==> config.mk <==
export PLATFORM = asap7
export DESIGN_NAME = uart_rx
export DESIGN_NICKNAME = d
export VERILOG_FILES = /design/src/rtl/uart_pkg.sv /design/src/rtl/uart_sync2.sv /design/src/rtl/uart_rx.sv
export SDC_FILE = /design/constraint.sdc
export NUM_CORES = 1
export LEC_CHECK = 0
export BUFFER_PORTS_ARGS = -buffer_cell BUFx2_ASAP7_75t_R
export CORE_ASPECT_RATIO = 0.5
export CORE_UTILIZATION = 59
export CORNER = TC
export DETAILED_ROUTE_END_ITERATION = 6
export PLACE_DENSITY = 0.81
export SYNTH_ARGS = -nofsm -noshare
export SYNTH_HDL_FRONTEND = slang
export SYNTH_HIERARCHICAL = 1
export SYNTH_MINIMUM_KEEP_SIZE = 0
export SYNTH_SLANG_ARGS = --single-unit
==> constraint.sdc <==
# times in ps, capacitances in fF
create_clock -name clock -period 320 [get_ports clock]
set_input_delay 0 -clock clock [delete_from_list [all_inputs] [get_ports clock]]
set_output_delay 0 -clock clock [all_outputs]
set_load 1 [all_outputs]
==> src/rtl/uart_pkg.sv <==
// Shared types and defaults for the UART blocks.
package uart_pkg;

  typedef enum logic [1:0] {
    IDLE,
    START,
    DATA,
    STOP
  } rx_state_t;

  localparam int UART_OVERSAMPLE = 16;
  localparam int UART_DATA_BITS  = 8;

endpackage

==> src/rtl/uart_sync2.sv <==
// Two-flop synchronizer for idle-high asynchronous inputs.
module uart_sync2 (
  input  logic clock,
  input  logic reset_n,
  input  logic d,
  output logic q
);

  logic meta;

  always_ff @(posedge clock or negedge reset_n) begin
    if (!reset_n) begin
      meta <= 1'b1;
      q    <= 1'b1;
    end else begin
      meta <= d;
      q    <= meta;
    end
  end

endmodule

==> src/rtl/uart_rx.sv <==
// UART receive engine: 8N1 deserializer with oversampled bit timing,
// one-cycle FIFO write strobe and sticky framing/overrun flags.
module uart_rx
  import uart_pkg::*;
#(
  parameter int DATA_BITS  = UART_DATA_BITS,
  parameter int OVERSAMPLE = UART_OVERSAMPLE
) (
  input  logic       clock,
  input  logic       reset_n,
  input  logic       baud_tick,
  input  logic       rx_serial,
  input  logic       rx_fifo_full,
  output logic       rx_fifo_wr_en,
  output logic [7:0] rx_fifo_data,
  output logic       frame_err,
  output logic       overrun_err,
  input  logic       err_clr,
  output logic       rx_busy
);

  localparam int TW = $clog2(OVERSAMPLE);
  localparam int BW = $clog2(DATA_BITS) + 1;

  localparam logic [TW-1:0] MID  = TW'(OVERSAMPLE / 2 - 1);
  localparam logic [TW-1:0] LAST = TW'(OVERSAMPLE - 1);
  localparam logic [BW-1:0] BIT_LAST = BW'(DATA_BITS - 1);

  rx_state_t            state;
  logic [TW-1:0]        tick_cnt;
  logic [BW-1:0]        bit_cnt;
  logic [DATA_BITS-1:0] shift;
  logic                 rxs;
  logic                 brk;
  logic                 at_end;
  logic                 stop_ok;
  logic                 set_fe;
  logic                 set_oe;

  uart_sync2 u_sync (
    .clock   (clock),
    .reset_n (reset_n),
    .d       (rx_serial),
    .q       (rxs)
  );

  assign at_end  = baud_tick && (tick_cnt == LAST);
  assign stop_ok = (state == STOP) && at_end && rxs;
  assign set_fe  = (state == STOP) && at_end && !rxs;
  assign set_oe  = stop_ok && rx_fifo_full;
  assign rx_busy = (state != IDLE);

  always_ff @(posedge clock or negedge reset_n) begin
    if (!reset_n) begin
      state    <= IDLE;
      tick_cnt <= '0;
      bit_cnt  <= '0;
      shift    <= '0;
      brk      <= 1'b0;
    end else begin
      unique case (state)
        IDLE: begin
          // after a break, the line must go high before a new start
          if (rxs) brk <= 1'b0;
          if (!rxs && !brk) begin
            state    <= START;
            tick_cnt <= '0;
          end
        end
        START: begin
          if (baud_tick) begin
            if (tick_cnt == MID) begin
              if (rxs) begin
                state <= IDLE;
              end else begin
                state    <= DATA;
                tick_cnt <= '0;
                bit_cnt  <= '0;
              end
            end else begin
              tick_cnt <= tick_cnt + 1'b1;
            end
          end
        end
        DATA: begin
          if (baud_tick) begin
            tick_cnt <= tick_cnt + 1'b1;
            if (tick_cnt == LAST) begin
              shift   <= {rxs, shift[DATA_BITS-1:1]};
              bit_cnt <= bit_cnt + 1'b1;
              if (bit_cnt == BIT_LAST) state <= STOP;
            end
          end
        end
        STOP: begin
          if (baud_tick) begin
            tick_cnt <= tick_cnt + 1'b1;
            if (tick_cnt == LAST) begin
              state <= IDLE;
              brk   <= !rxs;
            end
          end
        end
        default: state <= IDLE;
      endcase
    end
  end

  always_ff @(posedge clock or negedge reset_n) begin
    if (!reset_n) begin
      rx_fifo_wr_en <= 1'b0;
      rx_fifo_data  <= '0;
      frame_err     <= 1'b0;
      overrun_err   <= 1'b0;
    end else begin
      rx_fifo_wr_en <= stop_ok && !rx_fifo_full;
      if (stop_ok && !rx_fifo_full) rx_fifo_data <= 8'(shift);
      frame_err   <= set_fe | (frame_err & !err_clr);
      overrun_err <= set_oe | (overrun_err & !err_clr);
    end
  end

endmodule

==> metrics.md, run 1 <==
| Metric | Value |
|---|---|
| PortBufs | `17` |
| Final min period | `289 ps` |
| Die X | `11.1 µm` |
| Die height | `6.55 µm` |
| Pin slew with the least headroom to its limit | `141 ps` |
| Cell Area, Synth | `24.4 µm²` |
| H-tree depth | `2` |
| Hold_ws | `2.37 ps` |
| Critical path class | `reg2reg` |
| WL M2 | `147 µm` |
| Leading post-synthesis cells by cell area | `DFFASRHQNx1, AOI21x1, OA21x2` |
| Area grow syn2layout | `20.7%` |
| Largest net degree at the start of global routing | `31` |
| Initial Util | `0.623` |
| Mean post-synth cell area | `0.153 µm²` |
| IO Count | `18` |
| Vias in the first global route | `1632` |
| Max_slew headroom | `0.561` |
| Outcome | `finished, final reports clean` |
| Final instance area | `29.5 µm²` |
| CTS tree | `done` |
| Drt initial violations | `42` |
| N_diodes | `0` |
| WL M4 | `40 µm` |
| Fmax | `3460 MHz` |
| DR WL M3 | `204 µm` |
| Crit path max fanout | `11` |
| Hpwl dp | `272 µm` |
| GP Congestion | `0.522` |
| Antenna viol nets, final | `0` |
| CP required | `352 ps` |
| Leakage Power | `21.5 nW` |
| DIE AREA | `72.7 µm²` |
| Crit path buffers/inverters | `0` |
| Pwr Total | `0.000416 W` |
| Clock-pin slew on the worst setup and hold paths | `31 ps` |
| Leading area contributor after synthesis | `DFFASRHQNx1` |
| Setup bufs post-CTS | `0` |
| Row count | `16` |
| Nets | `233` |
| Clock skew | `4.83 ps` |
| Slowest stage delay, CP | `86 ps` |
| Final worst path period share | `0.902` |
| Global Route Usage Sum | `0.0754` |
| RSZ-0062 raised after global routing | `false` |
| Final hold violations | `0` |
| Synth Flop Type | `DFFASRHQNx1` |
| Total gr overflow | `0` |
| CTS Buf Count | `5` |
| Crit end category | `flop` |
| Multi-input logic area | `10.3 µm²` |
| Worst skew pair latency | `52 ps` |
| Synth cell types | `31` |
| Crit path DAT | `321 ps` |
| DRT Pass-1 Iters | `3` |
| Via Count | `1681` |
| Placement Cell Area | `27.5 µm²` |
| Slowest cell on crit path | `OR5x1` |
| Root Driver | `BUFx2` |
| Cells after Synth | `160` |
| Synth warn | `33` |
| Vias per cell | `6.47` |
| Share of cells above drive strength 1 | `0.355` |
| Filler Cell Count | `207` |
| Seq/Total Area, Yosys | `0.497` |
| Pins Over Slew Limit | `0` |
| Storage cell area | `12.1 µm²` |
| Critical-path cell list | `OR3x1 -> OR5x1 -> OA21x2 -> AOI21x1` |
| Post-synth top area share | `0.497` |
| CP Launch Type | `flop` |
| Routed len/inst | `1.55 µm` |
| # hold bufs at CTS | `17` |
| Top sig layer | `M5` |
| Delay-heaviest family, CP | `simple AND/OR/NAND/NOR gates` |
| Synth Register Bits | `32` |
| Core Region | `39.2 µm²` |
| Worst hold-check path type | `in2reg` |
| WL final | `402 µm` |
| Clock Sinks | `32` |
| Peak VDD IR | `4130 µV` |
| Most common library cells after synthesis | `DFFASRHQNx1, INVx1, AOI21x1, OA21x2, AND2x2` |
| Pwr/cell area | `14100 mW/mm²` |
| FFs w/ async S/R, synth | `1.00` |
| Post-CTS resize count | `0` |
| Residual DRC | `0` |
| First-pass GRT wire length | `706 µm` |
| # setup viols final | `0` |
| Max clock buf depth | `2` |
| Max-cap violations | `0` |
| Sum Neg Setup Slack | `0 ps` |
| Most numerous cell in the Yosys netlist | `DFFASRHQNx1` |
==> cells in the final DEF, fill, tap and decap left out <==
master / Yosys / layout
BUFx2: 5 / 40
DFFASRHQNx1: 32 / 32
TIEHIx1: 2 / 32
INVx1: 23 / 23
AOI21x1: 16 / 16
OA21x2: 11 / 11
AND2x2: 10 / 10
NAND2x1: 6 / 6
OR3x1: 6 / 6
AO21x1: 6 / 6
OAI21x1: 4 / 4
AND3x1: 4 / 4
AO221x1: 4 / 4
BUFx3: 1 / 4
OR2x2: 3 / 3
OA211x2: 3 / 3
NOR2x1: 3 / 3
INVx3: 2 / 3
OR5x1: 2 / 2
XNOR2x2: 2 / 2
AO211x2: 2 / 2
AND5x1: 2 / 2
AOI211x1: 2 / 2
NOR2x2: 1 / 1
OAI22x1: 1 / 1
XOR2x2: 1 / 1
NOR3x1: 1 / 1
AO22x1: 1 / 1
AND4x1: 1 / 1
AOI22x1: 1 / 1
BUFx10: 0 / 1
==> worst reg2reg max path, stage delays in order (launching register included) <==
cell         delay (ps)
DFFASRHQNx1          78
OR3x1                47
OR5x1                87
OA21x2               45
AOI21x1              14
==> kinds of logic after synthesis <==
group,after synthesis,share of synthesized area
flops,32,0.497
xor+xnor,3,0.0197
simple gates,39,0.150
compound gates,51,0.252
other cells,2,0.00358
buf+inv,33,0.0776
==> report_power, final <==
part	switching (W)	internal, W	total (W)
logic	0.0000941	0.0000849	0.000179
clock network	0.0000418	0.0000332	0.0000751
registers	0.0000234	0.000138	0.000162
total	0.000159	0.000256	0.000416
==> layout make-up <==
type	instances	area share
sequential	32	0.412
inverter	25	0.0391
tie	32	0.0475
clock inverter	1	0.00247
tap	32	0.0317
timing repair buffer	38	0.0960
clock buffer	7	0.0218
multi-input combinational	93	0.350
==> per-layer routing <==
layer / vias to the layer above / GRT usage
M6: 0 / 0
M5: 0 / 0.0208
M7: - / 0
M3: 101 / 0.159
M4: 13 / 0.0262
M2: 927 / 0.162
M1: 640 / -
==> state kept, by name, indices dropped and copies added (netlist names), 2 cells and up <==
| register | count |
|---|---|
| bit_cnt | 4 |
| rx_fifo_data | 8 |
| shift | 8 |
| tick_cnt | 4 |
| state | 2 |
==> through the flow <==
step,cells,util,worst slack (ps)
finish,260,0.752,31.3
global route,260,0.752,26.5
CTS,260,0.752,33.5
detailed placement,235,0.702,33.9
global placement,235,0.702,38.8
floorplan,190,-,51.9
==> final timing paths <==
check / slack, ps / depth (start not counted) / startpoint / end
hold / removal: 2 / 5 / err_clr / frame_err$_DFF_PN0_
setup / recovery: 31 / 4 / tick_cnt[2]$_DFFE_PN0P_ / rx_fifo_data[6]$_DFFE_PN0P_
min in group asynchronous: 14 / 6 / reset_n / u_sync/meta$_DFF_PN1_
max in group asynchronous: 238 / 6 / reset_n / rx_fifo_data[1]$_DFFE_PN0P_
setup reg to reg: 31 / 4 / tick_cnt[2]$_DFFE_PN0P_ / rx_fifo_data[6]$_DFFE_PN0P_
hold reg to reg: 53 / 1 / u_sync/meta$_DFF_PN1_ / u_sync/q$_DFF_PN1_
No activity file was read; power rests on OpenSTA's default activity.
==> run 2: changes to the inputs <==
--- a/config.mk
+++ b/config.mk
@@ -9,6 +9,7 @@
 export CORE_ASPECT_RATIO = 0.5
 export CORE_UTILIZATION = 59
 export CORNER = TC
+export CTS_CLUSTER_SIZE = 40
 export DETAILED_ROUTE_END_ITERATION = 6
 export PLACE_DENSITY = 0.81
 export SYNTH_ARGS = -nofsm -noshare
==> constraint.sdc (replaced) <==
# times in ps, capacitances in fF
create_clock -name clock -period 320 [get_ports clock]
set_input_delay 48 -clock clock [delete_from_list [all_inputs] [get_ports clock]]
set_output_delay 48 -clock clock [all_outputs]
set_load 1 [all_outputs]
==> metrics.md, run 2 (synthesized netlist as in run 1, its figures left out) <==
| Metric | Value |
|---|---|
| Worst slack, placed | `33.9 ps (unchanged)` |
| Final WS setup | `31.4 ps (+0.162 ps)` |
| Vias per cell | `6.57 (+1.6%)` |
| IO Count | `18 (unchanged)` |
| Total gr overflow | `0 (unchanged)` |
| CTS Buf Count | `5 (unchanged)` |
| Clock Sinks | `32 (unchanged)` |
| Antenna viol nets, final | `0 (unchanged)` |
| Root Driver | `BUFx2` |
| Peak VDD IR | `4010 µV (-3.0%)` |
| Drt initial violations | `62 (+48%)` |
| Crit end category | `flop` |
| Setup bufs post-CTS | `0 (unchanged)` |
| GP Congestion | `0.522 (unchanged)` |
| Core Region | `39.2 µm² (unchanged)` |
| Commonest cells after routing, fill and taps aside | `DFFASRHQNx1, TIEHIx1, BUFx2, INVx1, AOI21x1` |
| Top sig layer | `M5` |
| Vias in the first global route | `1531 (-6.2%)` |
| CP Launch Type | `flop` |
| Worst skew pair latency | `52 ps (about the same)` |
| Residual DRC | `0 (unchanged)` |
| Crit path DAT | `320 ps (about the same)` |
| First-pass GRT wire length | `666 µm (-5.7%)` |
| Sum Neg Setup Slack | `0 ps (unchanged)` |
| CP required | `352 ps (about the same)` |
| H-tree depth | `2 (unchanged)` |
| Die X | `11.1 µm (unchanged)` |
| Largest net degree at the start of global routing | `33 (+6.5%)` |
| DIE AREA | `72.7 µm² (unchanged)` |
| Clock-pin slew on the worst setup and hold paths | `33 ps (+2 ps)` |
| Max clock buf depth | `2 (unchanged)` |
| Leakage Power | `20.3 nW (-5.4%)` |
| Fmax | `3470 MHz (about the same)` |
| Area grow syn2layout | `15.9%` |
| Final hold violations | `0 (unchanged)` |
| Delay-heaviest family, CP | `simple AND/OR/NAND/NOR gates` |
| Crit path max fanout | `11 (unchanged)` |
| Crit path buffers/inverters | `0 (unchanged)` |
| Top flop regs | `rx_fifo_data x8, shift x8` |
| Slowest cell on crit path | `OR5x1` |
| Via Count | `1603 (-4.6%)` |
| WL M4 | `35 µm (-13%)` |
| Critical-path cell list | `OR3x1 -> OR5x1 -> OA21x2 -> AOI21x1` |
| Routed len/inst | `1.54 µm (-0.33%)` |
| Initial Util | `0.623 (unchanged)` |
| Row count | `16 (unchanged)` |
| Slowest stage delay, CP | `86 ps (about the same)` |
| Critical path class | `reg2reg` |
| Non-Filler Instances | `244 (-6.2%)` |
| Clock skew | `5.10 ps (+0.273 ps)` |
| Pin slew with the least headroom to its limit | `141 ps (+0.349 ps)` |
| PortBufs | `17 (unchanged)` |
| Max_slew headroom | `0.559 (-0.00109)` |
| Hpwl dp | `272 µm (unchanged)` |
| Placed cells | `235 (unchanged)` |
| Final min period | `289 ps (-0.162 ps)` |
| RSZ-0062 raised after global routing | `false` |
| CTS tree | `done` |
| Share of cells above drive strength 1 | `0.307 (-0.0487)` |
| Nets | `217 (-6.9%)` |
| DRT Pass-1 Iters | `3 (unchanged)` |
| WL final | `376 µm (-6.5%)` |
| N_diodes | `0 (unchanged)` |
| Final worst path period share | `0.902 (about the same)` |
| Outcome | `finished, final reports clean` |
| DR WL M3 | `181 µm (-11%)` |
| Pwr/cell area | `14600 mW/mm² (+3.1%)` |
| Max-cap violations | `0 (unchanged)` |
| Pins Over Slew Limit | `0 (unchanged)` |
| Global Route Usage Sum | `0.0709 (-0.00446)` |
| WL M2 | `147 µm (unchanged)` |
| Die height | `6.55 µm (unchanged)` |
| # setup viols final | `0 (unchanged)` |
| Worst hold-check path type | `in2reg` |
[run 2: stage by stage]
stage                     hold slack, ps  cell area [µm²]  total power [W]   util
final                              0.874             28.3         0.000412  0.722
after global routing               0.538             28.3         0.000426  0.722
after CTS                           1.94             28.3         0.000411  0.722
after detailed placement            51.9             27.5         0.000339  0.702
after global placement              51.8             27.5         0.000336  0.702
after floorplan                     21.3             25.7         0.000317      -
[run 2: cell type report]
type                            instances  area, µm²
Tap cell                               32      0.933
Clock inverter                          1     0.0729
Multi-Input combinational cell         93       10.3
Tie cell                               32       1.40
Fill cell                             208       10.9
Timing Repair Buffer                   22       1.66
Clock buffer                            7      0.642
Sequential cell                        32       12.1
Inverter                               25       1.15
[run 2: path summary, 6_finish.rpt]
path,start,endpoint,slack [ps],cells after the start
max in group asynchronous,reset_n,u_sync/q$_DFF_PN1_,240,1
worst min-delay path,err_clr,overrun_err$_DFF_PN0_,0.9,2
min in group asynchronous,reset_n,state[0]$_DFFE_PN0P_,16,1
worst max register to register,tick_cnt[2]$_DFFE_PN0P_,rx_fifo_data[6]$_DFFE_PN0P_,31,4
worst min register to register,u_sync/meta$_DFF_PN1_,u_sync/q$_DFF_PN1_,50,1
worst max-delay path,tick_cnt[2]$_DFFE_PN0P_,rx_fifo_data[6]$_DFFE_PN0P_,31,4
[run 2: power by group]
| group | total (W) | switching, W | internal (W) |
|---|---|---|---|
| Combinational | 0.000176 | 0.0000930 | 0.0000825 |
| Clock | 0.0000746 | 0.0000413 | 0.0000332 |
| Sequential | 0.000162 | 0.0000234 | 0.000138 |
| Total | 0.000412 | 0.000158 | 0.000254 |
[run 2: timing repair]
| action | in CTS | in global routing |
|---|---|---|
| hold buffers | 1 | 0 |
| resized for setup | 0 | 0 |
| endpoints found under the hold margin | 1 | 0 |
| endpoints found under the setup margin | 0 | 0 |
[run 2: layer usage]
layer | track usage | up-vias
M7 | 0 | -
M6 | 0 | 0
M5 | 0.0232 | 0
M4 | 0.0268 | 14
M3 | 0.141 | 91
M2 | 0.157 | 890
M1 | - | 608
==> run 3: changes to the inputs <==
==> constraint.sdc (replaced) <==
# times in ps, capacitances in fF
create_clock -name clock -period 320 [get_ports clock]
set_input_delay 32 -clock clock [delete_from_list [all_inputs] [get_ports clock]]
set_output_delay 32 -clock clock [all_outputs]
set_load 1 [all_outputs]
==> metrics.md, run 3 (synthesized netlist as in run 1, its figures left out) <==
| Metric | Value |
|---|---|
| Outcome | `finished, violations left` |
| Violated checks | `negative hold slack` |
| Worst skew pair latency | `52 ps (about the same)` |
| Vias per cell | `6.58 (+0.12%)` |
| WL final | `376 µm (unchanged)` |
| Final worst path period share | `0.901 (-0.00121)` |
| Vias in the first global route | `1547 (+1.0%)` |
| Root Driver | `BUFx2` |
| Routed len/inst | `1.53 µm (-0.81%)` |
| M2 global-route usage | `0.157 (+0.000517)` |
| PortBufs | `17 (unchanged)` |
| Worst hold-check path type | `in2async` |
| Drt initial violations | `65 (+4.8%)` |
| Commonest cells after routing, fill and taps aside | `DFFASRHQNx1, TIEHIx1, BUFx2, INVx1, AOI21x1` |
| Filler Cell Count | `210 (+0.96%)` |
| DIE AREA | `72.7 µm² (unchanged)` |
| Hpwl dp | `272 µm (unchanged)` |
| Pwr Total | `0.000412 W (about the same)` |
| Core Region | `39.2 µm² (unchanged)` |
| Pins Over Slew Limit | `0 (unchanged)` |
| R2R depth | `4 (unchanged)` |
| Residual DRC | `0 (unchanged)` |
| Die height | `6.55 µm (unchanged)` |
| Pwr/cell area | `14500 mW/mm² (-0.42%)` |
| Crit end category | `flop` |
| Area grow syn2layout | `16.5%` |
| Max_slew headroom | `0.560 (about the same)` |
| Net Switching | `0.000158 W (about the same)` |
| Sw Ratio | `0.383 (about the same)` |
| Setup bufs post-CTS | `0 (unchanged)` |
| Slowest cell on crit path | `OR5x1` |
| RR Endpoint | `rx_fifo_data[6]$_DFFE_PN0P_` |
| Global Route Usage Sum | `0.0715 (+0.000606)` |
| Post-CTS resize count | `0 (unchanged)` |
| Clock share of power | `0.181 (about the same)` |
| Layer with the highest usage | `M2` |
| Seq pwr share | `0.392 (about the same)` |
| Total gr overflow | `0 (unchanged)` |
| First-pass GRT wire length | `672 µm (+0.90%)` |
| Slowest stage delay, CP | `86 ps (about the same)` |
| Clock Sinks | `32 (unchanged)` |
| Nets | `219 (+0.92%)` |
| Top flop regs | `rx_fifo_data x8, shift x8` |
| Logic gate share of total power | `0.427 (about the same)` |
| Antenna viol nets, final | `0 (unchanged)` |
| IO Count | `18 (unchanged)` |
| Sum Neg Setup Slack | `0 ps (unchanged)` |
| Final min period | `288 ps (-0.387 ps)` |
| Crit path max fanout | `11 (unchanged)` |
| Row count | `16 (unchanged)` |
| Share of cells above drive strength 1 | `0.313 (+0.00648)` |
| Leakage Power | `20.5 nW (+0.67%)` |
| Max clock buf depth | `2 (unchanged)` |
| Peak VDD IR | `4010 µV (about the same)` |
| Placement Cell Area | `27.5 µm² (unchanged)` |
| Via Count | `1618 (+0.94%)` |
| Clock skew | `4.95 ps (-0.152 ps)` |
| GP Congestion | `0.522 (unchanged)` |
| CP required | `352 ps (about the same)` |
| CP Launch Type | `flop` |
| Critical-path cell list | `OR3x1 -> OR5x1 -> OA21x2 -> AOI21x1` |
| Final hold violations | `1 (+1)` |
| CTS Buf Count | `5 (unchanged)` |
| Int Power | `0.000254 W (+0.12%)` |
| Hold_ws | `-0.307 ps (-1.18 ps)` |
| Initial Util | `0.623 (unchanged)` |
| Largest net degree at the start of global routing | `33 (unchanged)` |
| M4 GRT Util | `0.0274 (+0.000558)` |
| Critical path class | `reg2reg` |
| # hold bufs at CTS | `3 (+2)` |
| Worst R2R Setup Slack | `32 ps (about the same)` |
| # setup viols final | `0 (unchanged)` |
| Max-cap violations | `0 (unchanged)` |
| Final instance area | `28.4 µm² (+0.52%)` |
| Clock-pin slew on the worst setup and hold paths | `30 ps (-3 ps)` |
| Crit path DAT | `320 ps (about the same)` |
| CTS tree | `done` |
| Fmax | `3470 MHz (+0.13%)` |
| RSZ-0062 raised after global routing | `false` |
| N_diodes | `0 (unchanged)` |
| Die X | `11.1 µm (unchanged)` |
| Pin slew with the least headroom to its limit | `141 ps (-0.159 ps)` |
| H-tree depth | `2 (unchanged)` |
| Global routing M3 resource utilization | `0.144 (+0.00271)` |
| DRT Pass-1 Iters | `3 (unchanged)` |
| Worst r2r src | `tick_cnt[2]$_DFFE_PN0P_` |
run 3: cell count changes in the layout (fill, tap and decap cells not counted):
cell / delta
BUFx2: +2
run 3: how the worst max path moves through the flow:
stage	from	endpoint	slack [ps]	cells after the start
floorplan	tick_cnt[0]$_DFFE_PN0P_	rx_fifo_data[0]$_DFFE_PN0P_	52	6
global placement	tick_cnt[2]$_DFFE_PN0P_	rx_fifo_data[1]$_DFFE_PN0P_	39	4
detailed placement	tick_cnt[2]$_DFFE_PN0P_	rx_fifo_data[5]$_DFFE_PN0P_	34	4
CTS	tick_cnt[2]$_DFFE_PN0P_	rx_fifo_data[6]$_DFFE_PN0P_	34	4
global route	tick_cnt[2]$_DFFE_PN0P_	rx_fifo_data[6]$_DFFE_PN0P_	27	4
finish	tick_cnt[2]$_DFFE_PN0P_	rx_fifo_data[6]$_DFFE_PN0P_	32	4
run 3: layout make-up:
| cell class | instances | area (µm²) | share of cell area |
|---|---|---|---|
| Clock inverter | 1 | 0.0729 | 0.00256 |
| Clock buffer | 7 | 0.642 | 0.0226 |
| Tap cell | 32 | 0.933 | 0.0328 |
| Multi-Input combinational cell | 93 | 10.3 | 0.362 |
| Timing Repair Buffer | 24 | 1.81 | 0.0636 |
| Sequential cell | 32 | 12.1 | 0.426 |
| Inverter | 25 | 1.15 | 0.0405 |
| Tie cell | 32 | 1.40 | 0.0492 |
run 3: power groups by stage:
| stage | Combinational (W) | Sequential, W | Clock (W) |
|---|---|---|---|
| after detailed placement | 0.000174 | 0.000165 | 0 |
| after global placement | 0.000172 | 0.000164 | 0 |
| final | 0.000176 | 0.000162 | 0.0000747 |
| after floorplan | 0.000153 | 0.000164 | 0 |
| after CTS | 0.000175 | 0.000161 | 0.0000747 |
| after global routing | 0.000185 | 0.000163 | 0.0000785 |
run 3: layer usage:
metal | share of wire | routed length, µm
M7 | 0 | 0
M5 | 0.024 | 9
M6 | 0 | 0
M3 | 0.48 | 182
M2 | 0.39 | 145
M4 | 0.10 | 38
run 3: critical path, delay by kind of cell, from the launching register on:
family             cells  cell delay, ps
DFF                    1              78
and+or+nand+nor        2             132
AOI/OAI and AO/OA      2              56
run 3: per-stage QoR:
step / utilization / instances / setup WS (ps)
after floorplan: - / 190 / 51.9
after global placement: 0.702 / 235 / 38.8
after detailed placement: 0.702 / 235 / 33.9
after CTS: 0.726 / 246 / 33.5
after global routing: 0.726 / 246 / 26.6
final: 0.726 / 246 / 31.8
